==> src/rtl/spi_peripheral_pkg.sv <==
// Shared constants for the SPI peripheral: word width, FSM state encodings
// and the supported SPI mode.
package spi_peripheral_pkg;

  localparam int W_CPU = 32;

  localparam logic SPI_IDLE  = 1'b0;
  localparam logic SPI_SHIFT = 1'b1;

  // {CPOL, CPHA}: mode 0 only.
  localparam logic [1:0] SPI_MODE = 2'b00;

endpackage

==> src/rtl/spi_sync.sv <==
// Two-flop synchroniser plus history flop for one asynchronous SPI pin,
// with single-cycle rise/fall strobes in the clk domain.
module spi_sync #(
  parameter logic RST_VAL = 1'b0
) (
  input  logic clk,
  input  logic rst,
  input  logic d,
  output logic sync,
  output logic rise,
  output logic fall
);

  logic meta;
  logic hist;

  // NOTE: flops are written with <= so every stage samples its pre-edge input;
  // with = the three stages would collapse into a single flop.
  always_ff @(posedge clk or posedge rst) begin
    if (rst) begin
      meta <= RST_VAL;
      sync <= RST_VAL;
      hist <= RST_VAL;
    end else begin
      meta <= d;
      sync <= meta;
      hist <= sync;
    end
  end

  assign rise = sync & ~hist;
  assign fall = ~sync & hist;

endmodule

==> src/rtl/spi_peripheral.sv <==
// Mode-0 SPI slave oversampled in the clk domain: shifts W_Data-bit words in
// on MOSI and out on MISO, with valid/ready handshakes towards the core.
module spi_peripheral
  import spi_peripheral_pkg::*;
#(
  parameter int W_Data    = W_CPU,
  parameter int W_Counter = 5
) (
  input  logic              clk,
  input  logic              rst,
  input  logic              spi_clk,
  input  logic              cs_n,
  input  logic              MOSI_in,
  output logic              MISO_out,
  output logic              MISO_oe,
  input  logic [W_Data-1:0] tx_data,
  input  logic              tx_valid,
  output logic              tx_ready,
  output logic [W_Data-1:0] rx_data,
  output logic              rx_valid,
  output logic              tx_underrun,
  output logic              frame_abort
);

  localparam logic [W_Counter-1:0] CNT_MAX = W_Counter'(W_Data - 1);

  logic sclk_sync, sclk_rise, sclk_fall;
  logic cs_sync, cs_rise, cs_fall;
  logic mosi_sync, mosi_rise, mosi_fall;

  // Idle levels: spi_clk low, cs_n high, so leaving reset never fakes an edge.
  spi_sync #(.RST_VAL(1'b0)) u_sclk_sync (
    .clk(clk), .rst(rst), .d(spi_clk),
    .sync(sclk_sync), .rise(sclk_rise), .fall(sclk_fall)
  );

  spi_sync #(.RST_VAL(1'b1)) u_cs_sync (
    .clk(clk), .rst(rst), .d(cs_n),
    .sync(cs_sync), .rise(cs_rise), .fall(cs_fall)
  );

  spi_sync #(.RST_VAL(1'b0)) u_mosi_sync (
    .clk(clk), .rst(rst), .d(MOSI_in),
    .sync(mosi_sync), .rise(mosi_rise), .fall(mosi_fall)
  );

  logic unused;
  assign unused = ^{sclk_sync, cs_sync, mosi_rise, mosi_fall};

  logic                 state;
  logic [W_Data-1:0]    tx_hold;
  logic                 hold_full;
  logic [W_Data-1:0]    tx_shift;
  logic [W_Data-2:0]    rx_shift;
  logic [W_Data-1:0]    rx_next;
  logic [W_Counter-1:0] bit_cnt;
  logic                 word_done;
  logic                 load_word;
  logic                 handshake;

  assign rx_next   = {rx_shift, mosi_sync};
  assign handshake = tx_valid & tx_ready;
  assign tx_ready  = ~hold_full;
  assign MISO_out  = tx_shift[W_Data-1];
  assign MISO_oe   = (state == SPI_SHIFT);

  // A word is loaded into the shifter at frame start, or on the falling edge
  // that follows a completed word; a simultaneous cs_rise wins over that edge.
  always_comb begin
    // NOTE: default assignment first, so no path through the block leaves the
    // signal unassigned and infers a latch.
    load_word = 1'b0;
    if (state == SPI_IDLE) load_word = cs_fall;
    else                   load_word = ~cs_rise & sclk_fall & word_done;
  end

  // NOTE: the holding register is reset along with its flag; it is only a
  // single word, so there is no reason to leave it X after reset.
  always_ff @(posedge clk or posedge rst) begin
    if (rst) begin
      tx_hold   <= '0;
      hold_full <= 1'b0;
    end else if (handshake) begin
      tx_hold   <= tx_data;
      hold_full <= 1'b1;
    end else if (load_word) begin
      hold_full <= 1'b0;
    end
  end

  always_ff @(posedge clk or posedge rst) begin
    if (rst) begin
      state       <= SPI_IDLE;
      tx_shift    <= '0;
      rx_shift    <= '0;
      rx_data     <= '0;
      bit_cnt     <= CNT_MAX;
      word_done   <= 1'b0;
      rx_valid    <= 1'b0;
      tx_underrun <= 1'b0;
      frame_abort <= 1'b0;
    end else begin
      rx_valid    <= 1'b0;
      tx_underrun <= 1'b0;
      frame_abort <= 1'b0;

      if (load_word) begin
        tx_shift    <= hold_full ? tx_hold : '0;
        tx_underrun <= ~hold_full;
        bit_cnt     <= CNT_MAX;
        word_done   <= 1'b0;
      end

      if (state == SPI_IDLE) begin
        if (cs_fall) state <= SPI_SHIFT;
      end else if (cs_rise) begin
        state       <= SPI_IDLE;
        bit_cnt     <= CNT_MAX;
        word_done   <= 1'b0;
        frame_abort <= ~word_done & (bit_cnt != CNT_MAX);
      end else begin
        if (sclk_rise) begin
          rx_shift <= rx_next[W_Data-2:0];
          if (bit_cnt == '0) begin
            rx_data   <= rx_next;
            rx_valid  <= 1'b1;
            word_done <= 1'b1;
          end else begin
            bit_cnt <= bit_cnt - 1'b1;
          end
        end
        if (sclk_fall && !word_done) tx_shift <= tx_shift << 1;
      end
    end
  end

endmodule
==> config.mk <==
export PLATFORM = ihp-sg13g2
export DESIGN_NAME = spi_peripheral
export DESIGN_NICKNAME = d
export VERILOG_FILES = /design/src/rtl/spi_peripheral_pkg.sv /design/src/rtl/spi_sync.sv /design/src/rtl/spi_peripheral.sv
export SDC_FILE = /design/constraint.sdc
export NUM_CORES = 1
export LEC_CHECK = 0
export ABC_AREA = 1
export BUFFER_PORTS_ARGS = -buffer_cell sg13g2_buf_4
export CORE_UTILIZATION = 60
export DETAILED_ROUTE_END_ITERATION = 10
export PLACE_DENSITY_LB_ADDON = 0.15
export SLEW_MARGIN = 0
export SYNTH_ARGS = -nofsm -noshare
export SYNTH_HDL_FRONTEND = slang
export SYNTH_SLANG_ARGS = --single-unit
==> constraint.sdc <==
create_clock -name clk -period 7.9 [get_ports clk]
set_input_delay 0 -clock clk [delete_from_list [all_inputs] [get_ports clk]]
set_output_delay 0 -clock clk [all_outputs]
set_load 0.02 [all_outputs]
==> flow_metrics.py, run 1 <==
metrics = {
    "setup_path": {
        "r2r_setup_slack_ps": 6180,
        "required_ps": 8190,
        "crit_path_end_kind": "register",
        "critical_path_class": "register to register",
        "critical_path_buf_inv_count": 5,
        "crit_path_end": "rx_data[13]$_DFFE_PP0P_",
        "cp-startpoint": "bit_cnt[1]$_DFF_PP1_",
        "path_depth": 9,
        "r2r_cells": 9,
        "path_cells": "nand3_1 > nor3_2 > nand3_1 > buf_1 > buf_1 > buf_1 > buf_1 > buf_1 > o21ai_1",
        "cpLargestDelayFamily": "buffers and inverters",
        "crit_path_top_delay_cell": "dfrbpq_1",
        "slowest_delay_ps": 220,
        "start_kind": "register",
        "r2r-end": "rx_data[13]$_DFFE_PP0P_",
        "arrival_ps": 2020,
        "path_common_cell": "buf_1",
        "r2r-start": "bit_cnt[1]$_DFF_PP1_",
        "worstPathMaxFanout": 8,
    },
    "finish": {
        "final_common_cell": "dfrbpq_1",
        "final_cell_area_mm2": 0.01358,
        "layout_common_cells": "dfrbpq_1 (146), nand2_1 (140), buf_4 (108), nand3_1 (67), o21ai_1 (66)",
        "nets": 793,
        "fin_cells": 767,
        "drive_gt1_share_pct": 16.95,
        "area_delta_synth_final_pct": 23.36,
        "fill_cells": 739,
        "num_antenna_cells": 0,
    },
    "global_routing": {
        "first_global_vias": 4672,
        "grt_max_degree": 17,
        "overflow": 0,
        "grt_pass1_wl_um": 29380,
        "grt_usage_pct": 8.674,
        "antenna_found_initial": 0,
    },
    "place": {
        "gp_congestion": 0.4790,
        "io_buffer_count": 75,
        "place_inst": 667,
        "hpwl_um": 12550,
        "placed_cell_area_mm2": 0.01204,
    },
    "logic_synthesis": {
        "synth_ff_type": "dfrbpq_1",
        "seq_area_frac_synth_pct": 64.97,
        "synthesis.nets": 600,
        "synth_area_leaders": "dfrbpq_1 (65%), nand2_1 (9.2%), nand3_1 (5.5%), o21ai_1 (5.4%), mux2_1 (5.3%)",
        "ys_ff_latch": 146,
        "netlist_instances": 562,
        "synthesis.area_mm2": 0.01101,
        "yosysTopAreaCellShare_pct": 64.97,
        "postSynthAreaPerCell_um2": 19.59,
        "yosysWarnings": 1,
        "synth_area_leader_cell": "dfrbpq_1",
        "ys_types": 22,
    },
    "floorplanning": {
        "rows": 35,
        "dieArea_mm2": 0.02905,
        "start_util_pct": 61.69,
        "tapCellCount": 0,
        "die_h_um": 170.5,
        "coreArea_mm2": 0.01784,
        "fp.dieW_um": 170.5,
        "boundaryPins": 76,
    },
    "sta": {
        "fin_crit_ps": 1723,
        "timing.fmax_ghz": 0.5804,
        "setup_violations": 0,
        "fin_worst_skew_ps": 6.537,
        "relSlewSlack_pct": 90.58,
        "fin_hold_ws_ps": 42.54,
        "hold_viol_final": 0,
        "period_share_pct": 21.81,
        "tns_ps": 0,
        "rsz0062_at_grt": "false",
        "final-max-slew-violation-count": 0,
        "drv_fanout": 1,
        "tightest_slew_ps": 236.2,
    },
    "clock_network": {
        "cts_inserted_buffers": 49,
        "cts_max_level": 5,
        "cts_setup_buffers": 0,
        "clock_latency_ps": 430,
        "clockBufferDepth": 3,
        "tritoncts": "done",
        "clockRootBuffer": "buf_4",
        "cts_sinks": 146,
        "clkTransAtPathRegs_ps": 40,
    },
    "drt": {
        "wl_metal3_um": 6854,
        "vias": 4458,
        "wl_per_cell_um": 23.03,
        "antenna_left": 0,
        "drtIter0Drc": 189,
        "drt_pass1_iterations": 4,
        "wl_metal2_um": 10500,
        "route.metal4.wl_um": 312,
        "route.detailed.vias_per_inst": 5.812,
        "drc": 0,
        "wl_um": 17660,
        "dr.max_layer_used": "Metal4",
    },
    "flow_run": {
        "maxCapViolCount": 0,
    },
    "pwr": {
        "vdd_ir_drop_max_mv": 1.671,
        "p_per_area_mw_per_mm2": 144.9,
        "leakage_nw": 373.4,
    },
    "outcome": {
        "status": "complete, but fails checks",
        "violations": "fanout limit",
    },
    "min_path": {
        "holdCritPathClass": "input pin to register",
    },
}
sequential cells by signal, indices dropped and copies added (netlist names):
signal / count
MISO_oe: 1
bit_cnt: 5
frame_abort: 1
hold_full: 1
rx_data: 32
rx_shift: 31
rx_valid: 1
tx_hold: 32
tx_shift: 32
tx_underrun: 1
u_cs_sync.hist: 1
u_cs_sync.meta: 1
u_cs_sync.sync: 1
u_mosi_sync.meta: 1
u_mosi_sync.sync: 1
u_sclk_sync.hist: 1
u_sclk_sync.meta: 1
u_sclk_sync.sync: 1
word_done: 1
through the flow:
stage	utilization, %	worst slack, ps	power (W)
after floorplan	-	5203	0.001406
after global placement	67.48	6305	0.001450
after detailed placement	67.48	6186	0.001457
after CTS	76.10	6171	0.001974
after global routing	76.10	5985	0.002043
final	76.10	6177	0.001967
kinds of logic after synthesis:
group           Yosys count  share of synthesized area [%]
buf+inv                  82                          7.137
simple gates            226                          16.30
flops                   146                          64.97
mux                      32                          5.274
xor+xnor                  1                         0.1319
compound gates           75                          6.181
power breakdown:
group / switching [W] / total, W / internal [W]
Clock: 0.000202 / 0.000509 / 0.000306
Sequential: 0.0000575 / 0.00128 / 0.00122
Combinational: 0.0000782 / 0.000181 / 0.000103
Total: 0.000338 / 0.00197 / 0.00163
synth_stat cells, types with 2 or more instances:
library cell / number
a21oi_1: 9
inv_2: 3
nand2_1: 140
buf_4: 5
nor3_1: 2
buf_16: 4
dfrbpq_1: 146
inv_1: 45
buf_8: 3
nor2_1: 10
buf_2: 19
o21ai_1: 66
nand3_1: 67
buf_1: 3
nand4_1: 2
mux2_1: 32
layer usage:
metal | vias up | global-route usage [%]
Metal4 | 0 | 0
Metal1 | 2356 | -
Metal5 | - | 0
Metal2 | 2040 | 23.92
Metal3 | 62 | 12.12
worst min path at each step:
stage / startpoint / end / slack [ps] / depth (start not counted)
finish: MOSI_in / u_mosi_sync.meta$_DFF_PP0_ / 40 / 2
global route: MOSI_in / u_mosi_sync.meta$_DFF_PP0_ / 6 / 2
CTS: MOSI_in / u_mosi_sync.meta$_DFF_PP0_ / 20 / 2
detailed placement: spi_clk / u_sclk_sync.meta$_DFF_PP0_ / 90 / 1
global placement: MOSI_in / u_mosi_sync.meta$_DFF_PP0_ / 90 / 1
floorplan: MOSI_in / u_mosi_sync.meta$_DFF_PP0_ / 30 / 0
repair_timing:
action | in CTS | in global routing
hold buffers | 37 | 0
resized for setup | 0 | 0
endpoints found under the hold margin | 38 | 0
cell type report:
type                    count  area, um^2  area share [%]
flip-flops and latches    146        7152           52.67
clock inverters            14       76.20          0.5612
inverters                  48       266.7           1.964
repair buffers            176        2157           15.89
multi-input cells         334        3070           22.61
clock buffers              49       856.4           6.307
No activity file was read; power rests on OpenSTA's default activity.
==> run 2, diff against run 1 <==
--- a/config.mk
+++ b/config.mk
@@ -7,7 +7,7 @@
 export LEC_CHECK = 0
 export ABC_AREA = 1
 export BUFFER_PORTS_ARGS = -buffer_cell sg13g2_buf_4
-export CORE_UTILIZATION = 60
+export CORE_UTILIZATION = 57
 export DETAILED_ROUTE_END_ITERATION = 10
 export PLACE_DENSITY_LB_ADDON = 0.15
 export SLEW_MARGIN = 0
==> constraint.sdc (replaced) <==
create_clock -name clk -period 1.8 [get_ports clk]
set_input_delay 0 -clock clk [delete_from_list [all_inputs] [get_ports clk]]
set_output_delay 0 -clock clk [all_outputs]
set_load 0.02 [all_outputs]
==> run 2 against run 1 <==
- the flow still finishes with violations (fanout limit)
- register-to-register slack worse by 5800 ps
- via count is 0.27% higher
- combinational power grew to 4.6 times the previous value
- clock skew is 1.2 ps higher
- die area is 4.2% higher
- critical endpoint is now tx_shift[1]$_DFF_PP0_
==> flow_metrics.py, run 2 (synthesis gave the netlist of run 1 again) <==
metrics = {
    "clock_network": {
        "clock_latency_ps": 430,
        "cts_setup_buffers": 0,
        "cts_resized": 0,
        "tritoncts": "done",
        "cts_inserted_buffers": 49,
        "cts_max_level": 5,
        "clockBufferDepth": 3,
        "cts_sinks": 146,
        "clkTransAtPathRegs_ps": 40,
        "clockRootBuffer": "buf_4",
        "cts_hold_buf": 40,
    },
    "sta": {
        "fin_hold_ws_ps": 42.74,
        "final-max-slew-violation-count": 0,
        "hold_viol_final": 0,
        "fin_crit_ps": 1420,
        "rsz0062_at_grt": "false",
        "relSlewSlack_pct": 89.31,
        "timing.fmax_ghz": 0.7044,
        "setup_violations": 0,
        "tns_ps": 0,
        "fin_worst_skew_ps": 7.732,
        "tightest_slew_ps": 268.0,
        "drv_fanout": 1,
        "period_share_pct": 78.87,
    },
    "place": {
        "io_buffer_count": 75,
        "hpwl_um": 12920,
        "gp_congestion": 0.4848,
    },
    "floorplanning": {
        "tapCellCount": 0,
        "dieArea_mm2": 0.03027,
        "start_util_pct": 58.52,
        "die_h_um": 174.0,
        "rows": 36,
        "coreArea_mm2": 0.01881,
        "boundaryPins": 76,
        "fp.dieW_um": 174.0,
    },
    "global_routing": {
        "first_global_vias": 4810,
        "antenna_found_initial": 0,
        "grt_pass1_wl_um": 29930,
        "grt_usage_pct": 8.352,
        "overflow": 0,
        "grt_max_degree": 17,
    },
    "finish": {
        "final_common_cell": "dfrbpq_1",
        "nets": 805,
        "drive_gt1_share_pct": 17.46,
        "area_delta_synth_final_pct": 24.59,
        "fill_cells": 760,
        "num_antenna_cells": 0,
        "layout_common_cells": "dfrbpq_1 (146), nand2_1 (140), buf_4 (110), buf_1 (68), nand3_1 (67)",
        "reg_top3": "rx_data (32), tx_hold (32), tx_shift (32)",
    },
    "flow_run": {
        "maxCapViolCount": 0,
    },
    "drt": {
        "antenna_left": 0,
        "drc": 0,
        "drtIter0Drc": 176,
        "drt_pass1_iterations": 4,
        "wl_per_cell_um": 23.12,
        "route.detailed.vias_per_inst": 5.738,
        "wl_um": 18010,
        "vias": 4470,
    },
    "setup_path": {
        "cpLargestDelayFamily": "buffers and inverters",
        "critical_path_class": "register to register",
        "worstPathMaxFanout": 8,
        "path_depth": 10,
        "r2r_setup_slack_ps": 380,
        "r2r-end": "tx_shift[1]$_DFF_PP0_",
        "required_ps": 2100,
        "r2r-start": "u_cs_sync.sync$_DFF_PP1_",
        "arrival_ps": 1720,
        "crit_path_end_kind": "register",
        "r2r_cells": 10,
        "path_cells": "inv_1 > nand2_2 > nand2_1 > nand2_1 > nand2_1 > buf_1 > buf_1 > buf_1 > nand3_1 > nand3_1",
        "crit_path_top_delay_cell": "buf_1",
        "slowest_delay_ps": 200,
        "critical_path_buf_inv_count": 4,
        "cp-startpoint": "u_cs_sync.sync$_DFF_PP1_",
        "crit_path_end": "tx_shift[1]$_DFF_PP0_",
        "start_kind": "register",
    },
    "pwr": {
        "fin_total_pwr_w": 0.008685,
        "leakage_nw": 432.4,
        "p_per_area_mw_per_mm2": 633.2,
        "vdd_ir_drop_max_mv": 8.470,
    },
    "outcome": {
        "status": "complete, but fails checks",
        "violations": "fanout limit",
    },
    "min_path": {
        "holdCritPathClass": "input pin to register",
    },
}
[run 2: worst min-delay path by stage]
| stage | start | to | slack, ps | cells past startpoint |
|---|---|---|---|---|
| after floorplan | MOSI_in | u_mosi_sync.meta$_DFF_PP0_ | 30 | 0 |
| after global placement | spi_clk | u_sclk_sync.meta$_DFF_PP0_ | 90 | 1 |
| after detailed placement | MOSI_in | u_mosi_sync.meta$_DFF_PP0_ | 90 | 1 |
| after CTS | MOSI_in | u_mosi_sync.meta$_DFF_PP0_ | 20 | 2 |
| after global routing | MOSI_in | u_mosi_sync.meta$_DFF_PP0_ | 20 | 2 |
| final | MOSI_in | u_mosi_sync.meta$_DFF_PP0_ | 40 | 2 |
[run 2: power by group]
group | switching [W] | internal, W
registers | 0.000258 | 0.00535
clock network | 0.000889 | 0.00134
logic | 0.000351 | 0.000490
[run 2: area by class of cell]
type | count | area, um^2 | share of cell area, %
repair buffers | 188 | 2292 | 16.71
clock inverters | 14 | 76.20 | 0.5556
inverters | 48 | 268.5 | 1.958
clock buffers | 49 | 856.4 | 6.244
multi-input cells | 334 | 3070 | 22.38
flip-flops and latches | 146 | 7152 | 52.15
[run 2: routing by layer]
metal	wire (um)	track usage, %
Metal3	7592	12.43
Metal2	10090	22.01
Metal5	0	0
Metal4	325	0.08929
[run 2: per-stage QoR]
| step | cells | worst slack [ps] | area (um^2) | utilization, % |
|---|---|---|---|---|
| 2_1_floorplan | 562 | 321.3 | 11010 | - |
| 3_3_place_gp | 676 | 480.5 | 12130 | 64.48 |
| 3_5_place_dp | 676 | 386.2 | 12130 | 64.48 |
| 4_1_cts | 779 | 385.3 | 13720 | 72.91 |
| 5_1_grt | 779 | 210.3 | 13720 | 72.91 |
| 6_report | 779 | 380.4 | 13720 | 72.91 |
==> run 3, diff against run 2 <==
==> constraint.sdc (replaced) <==
create_clock -name clk -period 1.45 [get_ports clk]
set_input_delay 0 -clock clk [delete_from_list [all_inputs] [get_ports clk]]
set_output_delay 0 -clock clk [all_outputs]
set_load 0.02 [all_outputs]
==> run 3 against run 2 <==
- the run still ends with fanout limit unresolved
- wire length up 2.3%
- sequential share of layout area is essentially flat
- global-route usage is 0.094 points higher
- critical path depth down 3
- via count is 0.76% higher
- critical endpoint is now rx_shift[29]$_DFFE_PP0P_
- largest cell class unchanged
==> flow_metrics.py, run 3 (synthesis gave the netlist of run 1 again) <==
metrics = {
    "outcome": {
        "status": "complete, but fails checks",
        "violations": "fanout limit",
    },
    "global_routing": {
        "antenna_found_initial": 0,
        "overflow": 0,
        "grt_max_degree": 17,
        "grt_usage_pct": 8.446,
        "first_global_vias": 4820,
        "grt_pass1_wl_um": 30210,
    },
    "floorplanning": {
        "coreArea_mm2": 0.01881,
        "boundaryPins": 76,
        "dieArea_mm2": 0.03027,
        "start_util_pct": 58.52,
        "rows": 36,
        "fp.dieW_um": 174.0,
        "die_h_um": 174.0,
        "tapCellCount": 0,
    },
    "clock_network": {
        "cts_sinks": 146,
        "clkTransAtPathRegs_ps": 40,
        "clock_latency_ps": 430,
        "cts_max_level": 5,
        "clockRootBuffer": "buf_4",
        "cts_setup_buffers": 0,
        "tritoncts": "done",
        "cts_resized": 0,
        "clockBufferDepth": 3,
        "cts_inserted_buffers": 49,
    },
    "pwr": {
        "vdd_ir_drop_max_mv": 14.69,
        "p_sw_share_pct": 17.53,
        "p_clk_share_pct": 25.9,
        "leakage_nw": 425.7,
        "p_per_area_mw_per_mm2": 785.9,
        "intPower_w": 0.008891,
        "combPwrFrac_pct": 9.5,
        "seqPwrFrac_pct": 64.6,
        "p_sw_w": 0.001890,
    },
    "sta": {
        "timing.fmax_ghz": 0.7618,
        "tightest_slew_ps": 235.9,
        "rsz0062_at_grt": "false",
        "final-max-slew-violation-count": 0,
        "period_share_pct": 90.53,
        "fin_worst_skew_ps": 5.642,
        "setup_violations": 0,
        "tns_ps": 0,
        "hold_viol_final": 0,
        "relSlewSlack_pct": 90.59,
        "fin_crit_ps": 1313,
        "drv_fanout": 1,
    },
    "setup_path": {
        "cp-startpoint": "MISO_oe$_DFF_PP0_",
        "crit_path_end_kind": "register",
        "arrival_ps": 1610,
        "start_kind": "register",
        "worstPathMaxFanout": 8,
        "required_ps": 1740,
        "critical_path_class": "register to register",
        "r2r-start": "MISO_oe$_DFF_PP0_",
    },
    "drt": {
        "drc": 0,
        "drt_pass1_iterations": 6,
        "route.detailed.vias_per_inst": 5.767,
        "antenna_left": 0,
        "wl_um": 18430,
        "vias": 4504,
        "wl_per_cell_um": 23.60,
        "drtIter0Drc": 160,
    },
    "finish": {
        "num_antenna_cells": 0,
        "final_cell_area_mm2": 0.01372,
        "area_delta_synth_final_pct": 24.63,
        "layout_common_cells": "dfrbpq_1 (146), nand2_1 (140), buf_4 (109), buf_1 (71), nand3_1 (67)",
        "reg_top3": "rx_data (32), tx_hold (32), tx_shift (32)",
        "final_common_cell": "dfrbpq_1",
        "drive_gt1_share_pct": 17.67,
        "nets": 807,
    },
    "place": {
        "placed_cell_area_mm2": 0.01218,
        "hpwl_um": 13280,
        "gp_congestion": 0.4923,
        "io_buffer_count": 75,
    },
    "flow_run": {
        "maxCapViolCount": 0,
    },
    "min_path": {
        "holdCritStartpoint": "MOSI_in",
        "holdCritPathClass": "input pin to register",
    },
}
[run 3: layout make-up]
| class | count | area, um^2 |
|---|---|---|
| clock buffer | 49 | 856.4 |
| clock inverter | 14 | 76.20 |
| multi-input combinational | 334 | 3070 |
| timing repair buffer | 190 | 2292 |
| inverter | 48 | 272.2 |
| fill | 797 | 5093 |
| sequential | 146 | 7152 |
[run 3: what timing repair did]
action	CTS	global route
endpoints found under the hold margin	39	0
endpoints found under the setup margin	0	0
hold buffers	37	0
[run 3: per-stage QoR]
stage               util [%]  power, W  std cells  hold WS, ps  worst slack [ps]
detailed placement     64.76  0.007986        681        92.37             158.0
floorplan                  -  0.007624        562        32.23             397.2
finish                 72.93   0.01078        781        36.87             137.3
global placement       64.72  0.007928        680        92.33             240.5
CTS                    72.93   0.01082        781        20.38             145.4
global route           72.93   0.01118        781        11.17             14.07
[run 3: path summary, 6_finish.rpt]
path	to	slack [ps]	cells past startpoint
min in group asynchronous	tx_hold[27]$_DFFE_PP0P_	180	3
worst max-delay path	rx_shift[29]$_DFFE_PP0P_	140	7
worst min register to register	u_mosi_sync.sync$_DFF_PP0_	200	0
max in group asynchronous	rx_data[18]$_DFFE_PP0P_	720	5
worst min-delay path	u_mosi_sync.meta$_DFF_PP0_	40	2
worst max register to register	rx_shift[29]$_DFFE_PP0P_	140	7
[run 3: critical path, stage by stage, from the launching register on]
cell and delay (ps):
dfrbpq_1 240, nand3_1 190, inv_2 100, nand2_1 170, buf_4 140, buf_1 70
buf_1 130, o21ai_1 120
[run 3: power by group through the flow]
stage	logic, W	clock network, W	registers (W)
final	0.00103	0.00279	0.00696
after global routing	0.00115	0.00301	0.00703
after CTS	0.00104	0.00281	0.00697
after detailed placement	0.000956	0	0.00703
after global placement	0.000920	0	0.00701
after floorplan	0.000706	0	0.00692
[run 3: metal layers]
metal	global-route usage [%]	wire, um	vias to the layer above
Metal1	-	-	2385
Metal2	22.57	10360	2059
Metal3	12.34	7738	60
Metal4	0.07440	326	0
Metal5	0	0	-
